[src/rtl/multiplier_datapath.sv]
// -----------------------------------------------------------------------------
// multiplier_datapath
//
// Purpose:
//   Shift-and-add unsigned multiplier datapath. An external controller loads
//   the operands, then issues one step per cycle, choosing add_shift when
//   multiplier_lsb is 1 and shift when it is 0. After WIDTH steps the
//   accumulator holds word1*word2 and product_valid rises one cycle later.
//
// Parameters:
//   WIDTH          operand width in bits (2..32)
//
// Ports:
//   clk            rising-edge clock for all state
//   reset_n        asynchronous, active-low reset
//   word1          multiplicand operand (unsigned)
//   word2          multiplier operand (unsigned)
//   load_words     capture operands, clear accumulator, counter and valid
//   shift          shift-only step (multiplier bit 0)
//   add_shift      add-then-shift step (multiplier bit 1)
//   multiplier_lsb bit 0 of the multiplier register
//   count_check    multiplication finished
//   product        accumulator contents
//   product_valid  product holds a completed result
//
// Configuration macro:
//   EARLY_EXIT_EN  when defined, the operation also counts as finished once
//                  the remaining multiplier bits are all zero, and further
//                  steps are ignored. The product is still exact because
//                  those remaining steps could only have been shifts.
// -----------------------------------------------------------------------------
module multiplier_datapath #(
  parameter int WIDTH = 8
) (
  input  logic               clk,
  input  logic               reset_n,
  input  logic [WIDTH-1:0]   word1,
  input  logic [WIDTH-1:0]   word2,
  input  logic               load_words,
  input  logic               shift,
  input  logic               add_shift,
  output logic               multiplier_lsb,
  output logic               count_check,
  output logic [2*WIDTH-1:0] product,
  output logic               product_valid
);

  localparam int CNT_W = $clog2(WIDTH + 1);
  localparam logic [CNT_W-1:0] CNT_MAX = CNT_W'(WIDTH);

  logic [2*WIDTH-1:0] m_reg;
  logic [WIDTH-1:0]   q_reg;
  logic [2*WIDTH-1:0] p_reg;
  logic [CNT_W-1:0]   cnt_reg;
  logic               vld_reg;
  logic               loaded;

  logic               cnt_done;
  logic               step_en;

  // The counter saturates at WIDTH; that alone marks completion in the
  // default build.
  assign cnt_done = (cnt_reg == CNT_MAX);

`ifdef EARLY_EXIT_EN
  // Once the multiplier register has shifted down to zero, every remaining
  // step would be a plain shift that never touches the accumulator, so the
  // result is already final. The loaded flag keeps the all-zero registers
  // left behind by reset from looking like a finished operation.
  assign count_check = cnt_done || (loaded && (q_reg == '0));
`else
  assign count_check = cnt_done;
`endif

  // A step only happens for an operation that was actually loaded and has not
  // finished yet. add_shift wins over shift, so either request starts a step.
  assign step_en = loaded && !count_check && (shift || add_shift);

  // Operand, accumulator and counter registers. Load has top priority and
  // rebuilds every register, which is also what makes a mid-operation load
  // an abort with no leftovers from the old operands.
  always_ff @(posedge clk or negedge reset_n) begin
    if (!reset_n) begin
      m_reg   <= '0;
      q_reg   <= '0;
      p_reg   <= '0;
      cnt_reg <= '0;
    end else if (load_words) begin
      m_reg   <= {{WIDTH{1'b0}}, word1};
      q_reg   <= word2;
      p_reg   <= '0;
      cnt_reg <= '0;
    end else if (step_en) begin
      if (add_shift) begin
        p_reg <= p_reg + m_reg;
      end
      m_reg   <= m_reg << 1;
      q_reg   <= q_reg >> 1;
      cnt_reg <= cnt_reg + CNT_W'(1);
    end
  end

  // Valid flag: registered one edge after completion is seen, and sticky until
  // the next load or reset so saturated steps cannot clear it.
  always_ff @(posedge clk or negedge reset_n) begin
    if (!reset_n) begin
      vld_reg <= 1'b0;
    end else if (load_words) begin
      vld_reg <= 1'b0;
    end else if (count_check) begin
      vld_reg <= 1'b1;
    end
  end

  // Remembers that operands have been captured since reset, so stray step
  // pulses after a reset are ignored until a fresh load arrives.
  always_ff @(posedge clk or negedge reset_n) begin
    if (!reset_n) begin
      loaded <= 1'b0;
    end else if (load_words) begin
      loaded <= 1'b1;
    end
  end

  // All visible results come straight from registers.
  assign multiplier_lsb = q_reg[0];
  assign product        = p_reg;
  assign product_valid  = vld_reg;

endmodule

[config.mk]
export PLATFORM = asap7
export DESIGN_NAME = multiplier_datapath
export DESIGN_NICKNAME = d
export VERILOG_FILES = /design/src/rtl/multiplier_datapath.sv
export SDC_FILE = /design/constraint.sdc
export NUM_CORES = 1
export LEC_CHECK = 0
export BUFFER_PORTS_ARGS = -buffer_cell BUFx4_ASAP7_75t_R
export CORE_MARGIN = 1
export CORE_UTILIZATION = 43
export CORNER = TC
export DETAILED_ROUTE_END_ITERATION = 8
export GPL_TIMING_DRIVEN = 0
export HOLD_SLACK_MARGIN = 3.0
export PLACE_DENSITY_LB_ADDON = 0.1
export SYNTH_ARGS = -nofsm -noshare
export SYNTH_HDL_FRONTEND = slang
export SYNTH_SLANG_ARGS = --single-unit
[constraint.sdc]
# times in ps, capacitances in fF
create_clock -name clk -period 630 [get_ports clk]
set_input_delay 0 -clock clk [delete_from_list [all_inputs] [get_ports clk]]
set_output_delay 0 -clock clk [all_outputs]
set_load 2 [all_outputs]
-- Word level (Yosys, flattened, before mapping)
Index checks and enable logic that the tools add are counted.
Widths: inputs -> output; s select.
- flip-flop bits (word level): 46
- latch bits: 0
- bits in writable memories: 0
- bits in read-only memories: 0
- input port bits: 21
- output and inout port bits: 19
- logic and storage cells: 28
- memories: 0
- $add $sub $neg: 2
- multipliers: 0
- divide/modulo/power cells: 0
- magnitude comparators: 0
- eq/ne operators: 1
- shift operators: 0
- muxes and demuxes: 11
- bitwise logic cells: 0
- reductions and logical operators: 8
- operator list (cell ; count):
    $mux 16 ; 5
    $add 16x16->16 ; 1
    $mux 8 ; 2
    $mux 4 ; 2
    $reduce_bool 2->1 ; 3
    $add 4x1->4 const B ; 1
    $eq 4x4->1 const B ; 1
    $logic_and 1x1->1 ; 2
    $mux 1 ; 2
    $reduce_and 2->1 ; 1
    $logic_not 1->1 ; 1
    $logic_or 1x1->1 ; 1

-- Longest topological paths before layout
Gate-level depths: netlist of run 1.
- depth after elaboration: 6
- mapped depth: 9
- mapped depth without buffers: 9

-- Worst setup path before layout of run 1
No wires, ideal clock.
- kind: flip-flop to flip-flop
- start: reg m_reg[0]
- end: reg p_reg[12] (netlist: product[12])
- setup time: 18.7 ps
- arrival time: 327.3 ps
- data required time: 611.3 ps
- setup slack: 284.0 ps
- cell stages (with the launch flop): 10
- buffers on the path: 0
- period minus slack after synthesis: 346.0 ps
- path through: DFFASRHQNx1 > NOR2x1 > FAx1 > MAJx2 > MAJx2 > OA21x2 > OA211x2 > OA31x2 > XNOR2x2 > AND2x2
- longest elaborated chain between the ends: 4
- RTL lines (what ; line ; text):
    start, declared ; 51 ; logic [2*WIDTH-1:0] m_reg;
    start signal, assigned ; 89 ; m_reg <= {{WIDTH{1'b0}}, word1};
    start signal, assigned ; 97 ; m_reg <= m_reg << 1;
    $add 16x16->16 ; 95 ; p_reg <= p_reg + m_reg;
    $mux 16 ; 94 ; if (add_shift) begin
    $mux 16 ; 93 ; end else if (step_en) begin
    $mux 16 ; 88 ; end else if (load_words) begin
    end signal, assigned ; 95 ;
    end, declared ; 53 ; logic [2*WIDTH-1:0] p_reg;
Every way passes these cells. The select of a mux whose other input is x is not followed.
A chain may end at the register's enable or synchronous reset.

-- Worst setup path after layout of run 1
- start: reg m_reg[0]
- end: reg p_reg[8] (netlist: product[8])
The elaborated chain is that of the path after synthesis.

==> results of run 1 <==
## metal layers
| layer | up-vias | global-route usage (%) | share of wire, % |
|---|---|---|---|
| M6 | 0 | 0 | 0 |
| M3 | 169 | 17.4 | 52 |
| M1 | 1505 | - | - |
| M4 | 29 | 1.84 | 6.1 |
| M2 | 2160 | 17.8 | 39 |
| M5 | 0 | 1.98 | 2.8 |
| M7 | - | 0 | 0 |
## logic make-up after synthesis
| kind of cell | synth area share (%) |
|---|---|
| and+or+nand+nor | 24.2 |
| AOI/OAI and AO/OA | 20.5 |
| buffers and inverters | 7.93 |
| DFF | 35.5 |
| xor gates and xnor gates | 8.17 |
| adders and majority gates | 3.62 |
| other | 0.0891 |
## final timing paths
path | startpoint | endpoint | slack, ps
worst max-delay path | m_reg[0] | product[8] | 265
max in group asynchronous | reset_n | m_reg[9] | 571
worst min-delay path | reset_n | product[9] | 12
worst max register to register | m_reg[0] | product[8] | 265
min in group clk | word2[1] | q_reg[1] | 13
worst min register to register | loaded | loaded | 55
## synth_stat cells
cell	n	area, um2
DFFASRHQNx1_ASAP7_75t_R	46	17.4
INVx1_ASAP7_75t_R	46	2.01
NAND2x1_ASAP7_75t_R	44	3.85
OA211x2_ASAP7_75t_R	31	3.62
AO21x1_ASAP7_75t_R	19	1.66
BUFx2_ASAP7_75t_R	19	1.39
OA21x2_ASAP7_75t_R	14	1.43
XOR2x2_ASAP7_75t_R	13	2.08
AND3x1_ASAP7_75t_R	12	1.05
MAJx2_ASAP7_75t_R	12	1.57
XNOR2x2_ASAP7_75t_R	12	1.92
AND2x2_ASAP7_75t_R	11	0.962
AND4x1_ASAP7_75t_R	11	1.12
OR3x1_ASAP7_75t_R	11	0.962
NOR2x1_ASAP7_75t_R	9	0.787
OR2x2_ASAP7_75t_R	9	0.787
OR4x1_ASAP7_75t_R	7	0.714
AND5x1_ASAP7_75t_R	6	0.700
OAI21x1_ASAP7_75t_R	6	0.700
AOI21x1_ASAP7_75t_R	5	0.583
BUFx3_ASAP7_75t_R	4	0.350
AO22x1_ASAP7_75t_R	2	0.262
AOI211x1_ASAP7_75t_R	2	0.350
NAND3x1_ASAP7_75t_R	2	0.321
OA22x2_ASAP7_75t_R	2	0.292
OAI22x1_ASAP7_75t_R	2	0.292
OR4x2_ASAP7_75t_R	2	0.233
AND3x2_ASAP7_75t_R	1	0.102
AO211x2_ASAP7_75t_R	1	0.233
AO31x2_ASAP7_75t_R	1	0.233
BUFx6f_ASAP7_75t_R	1	0.146
FAx1_ASAP7_75t_R	1	0.204
NOR3x1_ASAP7_75t_R	1	0.160
OA222x2_ASAP7_75t_R	1	0.175
OA31x2_ASAP7_75t_R	1	0.219
OR5x1_ASAP7_75t_R	1	0.117
TIEHIx1_ASAP7_75t_R	1	0.0437
## stage by stage
step,hold slack [ps],utilization (%),instances
after floorplan,-21.2,-,414
after global placement,26.6,51.2,531
after detailed placement,26.9,51.2,531
after CTS,11.9,55.3,591
after global routing,11.9,55.3,591
final,11.8,55.3,591
## worst max-delay path, stage by stage (launching register included)
cell and delay, ps:
DFFASRHQNx1_ASAP7_75t_R 86, NOR2x1_ASAP7_75t_R 24, FAx1_ASAP7_75t_R 29, MAJx2_ASAP7_75t_R 36
MAJx2_ASAP7_75t_R 33, OA21x2_ASAP7_75t_R 33, OA211x2_ASAP7_75t_R 34, OA21x2_ASAP7_75t_R 25
XNOR2x2_ASAP7_75t_R 28, AND2x2_ASAP7_75t_R 19
## power by group
part	internal, mW	total [mW]	leakage (nW)	switching (mW)
clock	0.0229	0.0550	1.13	0.0321
sequential	0.0701	0.0780	7.40	0.00790
combinational	0.0504	0.0967	38.8	0.0462
## timing repair
item / 4_1_cts / 5_1_grt
hold buffers: 52 / 0
endpoints found under the hold margin: 64 / 0
setup endpoints to repair: 0 / 0
## cell type report
type | count | area (um2) | share of cell area (%)
Buffer | 24 | 1.88 | 3.03
Sequential cell | 46 | 17.4 | 28.1
Tie cell | 46 | 2.01 | 3.25
Timing Repair Buffer | 91 | 7.77 | 12.5
Multi-Input combinational cell | 252 | 27.7 | 44.7
Clock inverter | 2 | 0.190 | 0.306
Inverter | 46 | 2.01 | 3.25
Clock buffer | 6 | 0.714 | 1.15
Tap cell | 78 | 2.27 | 3.67
==> run summary, run 1 <==
Status - completed
Power density of the placed cells - 3710 nW/um2
Total design power - 0.230 mW
Fraction of layout instances using a drive strength above 1 - 45.6%
Number of primary I/O pins - 40
Maximum VDD drop - 1310 uV
Final weighted congestion in routability-driven placement - 0.550
M2 Wirelength - 412 um
Number of detailed-routing iterations run before antenna repair - 3
Worst slew margin relative to its limit - 34.2%
Sequential share of the synthesized area - 35.5%
Resize count post-CTS - 0
Die height - 12.7 um
Arr. time, crit path - 408 ps
Core box area - 112 um2
Count of vias placed by the detailed router - 3863
RSZ-0062 raised after global routing - no
Placement-stage cell area - 57.3 um2
Count of final max-slew check failures - 0
Static leakage power - 47.3 nW
Count of buffers added by post-CTS timing repair for setup - 0
Element type at the critical path start - register
Combined area of all synthesized cells - 49.1 um2
Maximum operating frequency - 2740 MHz
Site Rows - 39
Most common library cell in the layout ignoring fill and taps - BUFx2_ASAP7_75t_R
Vias per inst - 6.54
Post-Syn Area per Cell - 0.133 um2
TritonCTS sink count - 46
Final ANT Viol Nets - 0
Port buffer count - 39
Pre-CTS setup slack - 270 ps
Die Area - 161 um2
Clock-pin slew on the worst setup and hold paths - 30 ps
Final Cell Area - 62.0 um2
CTS tree - built
Maximum fanout count along the critical path - 6
Total of max-cap violations - 0
Number of fill cells in the layout - 664
Final critical-path required period - 365 ps
Pin count of the biggest net entering global routing - 47
Crit share post-route - 57.9%
Synth Register Bits - 46
Worst Reg-to-Reg Cells - 9
Fin Clk Skew - 5.26 ps
M3 wire length - 547 um
Tot GR Track Use - 8.06%
Final-layout setup total negative slack - 0 ps
Setup crit end kind - register
Routed length per instance - 1.78 um
Die width - 12.7 um
Level count of the clock H-tree - 2
Syn. warnings - 1
Class of the worst hold path - primary input to asynchronous set/reset pin
Post-route DRC violation count - 0
Count of distinct cell types in the synthesized netlist - 37
Post-synthesis to final-layout area growth - 26.3%
Commonest cells after routing, fill and taps aside - BUFx2_ASAP7_75t_R (71), INVx1_ASAP7_75t_R (46), DFFASRHQNx1_ASAP7_75t_R (46), TIEHIx1_ASAP7_75t_R (46)
Clk root buf - BUFx4_ASAP7_75t_R
Number of buffers created by CTS - 5
Worst path setup slack after routing - 265 ps
Count of inserted antenna diode cells - 0
Vias in the first global route - 3690
Total grt overflow - 0
Detailed placer's ending HPWL - 737 um
Number of design-rule violations left by the first detailed-router iteration - 106
Global-route wire length before repair - 1.71 mm
NumNets Final - 534
Synth Instances - 369
Hold violation count in the final report - 0
Slew @ Worst Pin - 211 ps
Required time at the endpoint of the critical path - 673 ps
Initial Util - 43.8%
Setup-violating endpoint count in the final report - 0
Total wire length - 1.05 mm
Clock latency of the later-clocked register in the worst-skew pair - 60 ps
Worst-case clock buffer depth - 2
Critical Setup Path Class - register to register
Routed wire length on M4 - 64 um
Power figures use the tool's default switching activity.
==> run 2, diff against run 1 <==
- clock period: 630 -> 335 ps (I/O delays scaled with it)
==> run 2 against run 1 <==
Effect of this change: the flow now finishes with violations (setup timing); cell count up 2.5%; cell area up 2.0%; clock power up 63%; worst hold slack worse by 7.4 ps; first-iteration DRC count down 29%; critical path depth unchanged; core utilization up 1.1 points; clock skew down 0.95 ps; routed wire length up 1.3%; sequential cell count unchanged; critical path type unchanged; critical endpoint is now product[12]; largest power group unchanged.
==> run summary, run 2 (same netlist as run 1, synthesis figures left out) <==
Clk root buf - BUFx4_ASAP7_75t_R
Fin Clk Skew - 4.31 ps (-0.947 ps)
Setup-violating endpoint count in the final report - 4 (+4)
Static leakage power - 49.4 nW (+4.3%)
CTS tree - built
Worst path setup slack after routing - -10.0 ps (-275 ps)
Finished Layout Cells - 606 (+2.5%)
Vias per inst - 6.51 (-0.46%)
Hold violation count in the final report - 0 (unchanged)
Setup crit end kind - register
Commonest cells after routing, fill and taps aside - BUFx2_ASAP7_75t_R (69), DFFASRHQNx1_ASAP7_75t_R (46), TIEHIx1_ASAP7_75t_R (46)
Failing checks - setup timing
Post-route DRC violation count - 0 (unchanged)
Element type at the critical path start - register
Arr. time, crit path - 388 ps (-20 ps)
Critical Setup Path Class - register to register
Slew @ Worst Pin - 211 ps (+0.319 ps)
Final critical-path required period - 345 ps (-20.0 ps)
Site Rows - 39 (unchanged)
Maximum operating frequency - 2900 MHz (+5.8%)
Crit share post-route - 103% (+45 points)
Required time at the endpoint of the critical path - 378 ps (-295 ps)
Number of primary I/O pins - 40 (unchanged)
Core box area - 112 um2 (unchanged)
Placed cells - 531 (unchanged)
Count of final max-slew check failures - 0 (unchanged)
Detailed placer's ending HPWL - 729 um (-1.2%)
Die height - 12.7 um (unchanged)
TritonCTS sink count - 46 (unchanged)
Total wire length - 1.07 mm (+1.3%)
Tot GR Track Use - 8.26% (+0.19 points)
Die width - 12.7 um (unchanged)
Pin count of the biggest net entering global routing - 47 (unchanged)
Level count of the clock H-tree - 2 (unchanged)
Share of the core filled with cells - 56.4% (+1.1 points)
Count of inserted antenna diode cells - 0 (unchanged)
Power density of the placed cells - 6720 nW/um2 (+81%)
Count of vias placed by the detailed router - 3943 (+2.1%)
Die Area - 161 um2 (unchanged)
NumNets Final - 549 (+2.8%)
Number of buffers created by CTS - 5 (unchanged)
Clock-pin slew on the worst setup and hold paths - 28 ps (-2 ps)
Total of max-cap violations - 0 (unchanged)
Worst-case clock buffer depth - 2 (unchanged)
Number of detailed-routing iterations run before antenna repair - 4 (+1)
Placement-stage cell area - 57.3 um2 (unchanged)
Worst slew margin relative to its limit - 34.1% (-0.10 points)
Final ANT Viol Nets - 0 (unchanged)
Most common library cell in the layout ignoring fill and taps - BUFx2_ASAP7_75t_R
Number of design-rule violations left by the first detailed-router iteration - 75 (-29%)
Maximum fanout count along the critical path - 4 (-2)
Status - finished with violations
Global-route wire length before repair - 1.74 mm (+2.2%)
Initial Util - 43.8% (unchanged)
Maximum VDD drop - 2550 uV (+94%)
Number of fill cells in the layout - 655 (-1.4%)
Hold slack final - 4.34 ps (-7.43 ps)
Fraction of layout instances using a drive strength above 1 - 47.3% (+1.7 points)
RSZ-0062 raised after global routing - yes
Clock latency of the later-clocked register in the worst-skew pair - 59 ps (about the same)
Post-synthesis to final-layout area growth - 28.8%
Vias in the first global route - 3718 (+0.76%)
Total grt overflow - 0 (unchanged)
Final weighted congestion in routability-driven placement - 0.547 (-0.53%)
Final-layout setup total negative slack - -24.2 ps (-24.2 ps)
Port buffer count - 39 (unchanged)
Final Cell Area - 63.2 um2 (+2.0%)
Class of the worst hold path - primary input to register
Routed length per instance - 1.76 um (-1.2%)
run 2: cell types whose count changed in the layout (fill, tap and decap cells not counted):
cell                before  now
BUFx10_ASAP7_75t_R       1    0
INVx2_ASAP7_75t_R        0    1
BUFx2_ASAP7_75t_R       71   69
BUFx3_ASAP7_75t_R        4   22
INVx5_ASAP7_75t_R        1    0
INVx3_ASAP7_75t_R        0    1
INVx1_ASAP7_75t_R       46   45
run 2: layout make-up:
type                            count  area, um2  share of cell area (%)
Tie cell                           46       2.01                    3.18
Multi-Input combinational cell    252       27.7                    43.8
Timing Repair Buffer              106       9.10                    14.4
Sequential cell                    46       17.4                    27.6
Clock buffer                        6      0.583                   0.923
Clock inverter                      2      0.160                   0.254
Buffer                             24       1.91                    3.02
Tap cell                           78       2.27                    3.60
Inverter                           46       2.03                    3.21
run 2: report_power, final:
group          internal [mW]  switching, mW  leakage [nW]
sequential             0.132         0.0137          7.40
clock                 0.0328         0.0566         0.844
combinational          0.100         0.0894          41.1
run 2: metrics by stage:
step                      power (mW)  worst slack (ps)
after floorplan                0.284             -10.6
after global placement         0.318             -26.9
after detailed placement       0.319             -28.0
after CTS                      0.425             -10.3
after global routing           0.442             -18.6
final                          0.425             -10.0
run 2: final timing paths:
kind                       startpoint           to  slack (ps)  depth (start not counted)
max                        product[0]  product[12]         -10                          9
min                         add_shift  product[10]           4                          4
max reg2reg                product[0]  product[12]         -10                          9
min reg2reg                    loaded       loaded          55                          1
max in group asynchronous     reset_n     q_reg[1]         275                          3
min in group asynchronous     reset_n  product[12]          14                          3
run 2: what timing repair did:
action,CTS,global route
setup endpoints to repair,9,15
cloned,0,0
pin swaps,7,11
endpoints found under the hold margin,62,0
hold buffers,51,0
setup buffers,13,3
resized for setup,0,3
run 2: critical path: stages (launching register included):
cell and delay, ps:
DFFASRHQNx1_ASAP7_75t_R 76, NOR2x1_ASAP7_75t_R 24, FAx1_ASAP7_75t_R 28, MAJx2_ASAP7_75t_R 34, MAJx2_ASAP7_75t_R 30, OA21x2_ASAP7_75t_R 30, OA211x2_ASAP7_75t_R 34, OA31x2_ASAP7_75t_R 25
XNOR2x2_ASAP7_75t_R 28, AND2x2_ASAP7_75t_R 19
run 2: metal layers:
layer | wire (um) | global-route usage, %
M7 | 0 | 0
M6 | 0 | 0
M5 | 24 | 1.95
M4 | 77 | 2.28
M3 | 552 | 17.8
M2 | 413 | 18.0
==> run 3, diff against run 2 <==
- CORE_MARGIN: 1 -> 2
- REMOVE_ABC_BUFFERS: default -> 1
- SETUP_SLACK_MARGIN: default -> 30.0
==> run 3 against run 2 <==
Effect of this change: the run still ends with setup timing unresolved; count of clock-buffer cells in the layout shrank 1; sequential power is 3% higher; register-to-register slack got worse by 8 ps; core utilization increased by 2.3 points; clock power fell by 13%; critical path depth unchanged; maximum frequency is 2.2% lower; combinational power about the same; cell count down 0.17%; first-iteration DRC count grew 48%; sequential cell count did not move.
==> run summary, run 3 (same netlist as run 1, synthesis figures left out) <==
Status - finished with violations
Failing checks - setup timing
Final Cell Area - 63.8 um2 (+0.95%)
Static leakage power - 51.3 nW (+3.8%)
TritonCTS sink count - 46 (unchanged)
Worst-case clock buffer depth - 2 (unchanged)
Crit path max-delay cell type - DFFASRHQNx1_ASAP7_75t_R
Clock-pin slew on the worst setup and hold paths - 47 ps (+19 ps)
Detailed placer's ending HPWL - 681 um (-6.6%)
Fin Clk Skew - 6.63 ps (+2.32 ps)
Core box area - 109 um2 (-3.1%)
Count of inserted antenna diode cells - 0 (unchanged)
Logic gate share of total power - 45.4% (+0.7 points)
Pin count of the biggest net entering global routing - 47 (unchanged)
Fraction of layout instances using a drive strength above 1 - 47.8% (+0.48 points)
Arr. time, crit path - 397 ps (+9 ps)
Commonest cells after routing, fill and taps aside - BUFx2_ASAP7_75t_R (59), DFFASRHQNx1_ASAP7_75t_R (46), TIEHIx1_ASAP7_75t_R (46)
Hold slack final - 8.34 ps (+4.00 ps)
Post-synthesis to final-layout area growth - 30.0%
Class of the worst hold path - primary input to register
Tot GR Track Use - 6.22% (-2.0 points)
Power share of the clock group - 18.6% (-2.5 points)
Critical path cell sequence - BUFx3 > OA211x2 > OR4x2 > BUFx3 > OA21x2 > OA211x2 > OR4x1 > NAND2x1 > OR4x1
Net switching fraction of the power - 38.9% (+1.3 points)
Most common library cell in the layout ignoring fill and taps - BUFx2_ASAP7_75t_R
Initial Util - 45.2% (+1.4 points)
Worst R2R Setup Slack - -18 ps (-8 ps)
Level count of the clock H-tree - 2 (unchanged)
Power density of the placed cells - 6530 nW/um2 (-2.9%)
Critical Setup Path Class - register to register
Clk root buf - BUFx2_ASAP7_75t_R
Setup-violating endpoint count in the final report - 9 (+5)
Internal Power - 0.255 mW (-3.9%)
Maximum VDD drop - 3150 uV (+24%)
Element type at the critical path start - register
Setup crit end kind - register
Port buffer count - 39 (unchanged)
Total of max-cap violations - 0 (unchanged)
NumNets Final - 550 (+0.18%)
Count of vias placed by the detailed router - 3943 (unchanged)
Number of buffers created by CTS - 5 (unchanged)
Worst slew margin relative to its limit - 13.4% (-21 points)
Switching power of the nets - 0.162 mW (+1.4%)
Post-route DRC violation count - 0 (unchanged)
Routed length per instance - 1.80 um (+1.9%)
Final ANT Viol Nets - 0 (unchanged)
Die width - 14.7 um (+16%)
Number of primary I/O pins - 40 (unchanged)
Total grt overflow - 0 (unchanged)
Maximum operating frequency - 2840 MHz (-2.2%)
CTS tree - built
Slowest Stage Delay on Critical Path - 75 ps (about the same)
Vias in the first global route - 3698 (-0.54%)
Hold violation count in the final report - 0 (unchanged)
Vias per inst - 6.52 (+0.17%)
Worst path setup slack after routing - -17.6 ps (-7.61 ps)
Final weighted congestion in routability-driven placement - 0.537 (-1.9%)
Maximum fanout count along the critical path - 4 (unchanged)
Die height - 14.7 um (+16%)
Global-route wire length before repair - 1.77 mm (+1.4%)
Total wire length - 1.09 mm (+1.8%)
Site Rows - 38 (-2.6%)
Required time at the endpoint of the critical path - 379 ps (about the same)
Clock latency of the later-clocked register in the worst-skew pair - 59 ps (about the same)
Crit share post-route - 105% (+2.3 points)
Count of final max-slew check failures - 0 (unchanged)
Number of detailed-routing iterations run before antenna repair - 4 (unchanged)
Number of design-rule violations left by the first detailed-router iteration - 111 (+48%)
RSZ-0062 raised after global routing - yes
Final critical-path required period - 353 ps (+7.61 ps)
Slew @ Worst Pin - 277 ps (+66.1 ps)
Sequential group share of total power - 36.0% (+1.7 points)
Die Area - 216 um2 (+34%)
Placement-stage cell area - 55.4 um2 (-3.4%)
-- run 3: per-stage QoR --
stage	setup slack (ps)	setup TNS, ps	util (%)	instances	total power, mW
after floorplan	-14.8	-41.9	-	390	0.276
after global placement	-43.2	-243	51.0	505	0.310
after detailed placement	-46.4	-258	51.0	505	0.312
after CTS	-12.4	-61.0	58.2	599	0.417
after global routing	-21.4	-141	58.8	605	0.435
final	-17.6	-78.4	58.8	605	0.417
-- run 3: cell type report --
class | instances | area (um2)
clock inverters | 3 | 0.248
multi-input cells | 255 | 28.3
tie cells | 46 | 2.01
repair buffers | 128 | 11.2
fillers | 617 | 44.8
clock buffers | 5 | 0.365
well taps | 76 | 2.22
inverters | 46 | 2.06
flip-flops and latches | 46 | 17.4
-- run 3: power by group through the flow --
stage | sequential, mW | clock (mW) | combinational [mW]
floorplan | 0.156 | 0 | 0.120
global placement | 0.159 | 0 | 0.151
detailed placement | 0.160 | 0 | 0.152
CTS | 0.150 | 0.0799 | 0.187
global route | 0.151 | 0.0842 | 0.199
finish | 0.150 | 0.0776 | 0.189
-- run 3: metal layers --
metal / share of wire (%) / vias to the layer above / global-route usage, % / wire length [um]
M1: - / 1543 / - / -
M3: 50 / 162 / 12.9 / 540
M7: 0 / - / 0 / 0
M6: 0 / 0 / 0 / 0
M5: 2.6 / 0 / 1.38 / 28
M4: 7.5 / 26 / 1.84 / 81
M2: 40 / 2212 / 14.0 / 437
-- run 3: path summary, 6_finish.rpt --
path	start	cells after the start	end
setup / recovery	m_reg[1]	9	product[13]
hold / removal	word2[1]	5	q_reg[1]
setup reg to reg	m_reg[1]	9	product[13]
hold reg to reg	loaded	1	loaded
max in group asynchronous	reset_n	3	product[3]
min in group asynchronous	reset_n	3	product[13]
-- run 3: worst max-delay path: cells and delay by family (launching register included) --
| family | cells | cell delay [ps] |
|---|---|---|
| flip-flops | 1 | 75 |
| buffers and inverters | 2 | 47 |
| AO/OA/AOI/OAI | 3 | 96 |
| AND/OR/NAND/NOR | 4 | 118 |
-- run 3: timing repair --
| action | in CTS | in global routing |
|---|---|---|
| hold buffers | 54 | 0 |
| gates resized for setup | 9 | 2 |
| gates cloned | 2 | 1 |
| hold endpoints to repair | 64 | 0 |
| pin swaps | 30 | 16 |
| setup endpoints to repair | 34 | 22 |
| setup buffers | 30 | 5 |
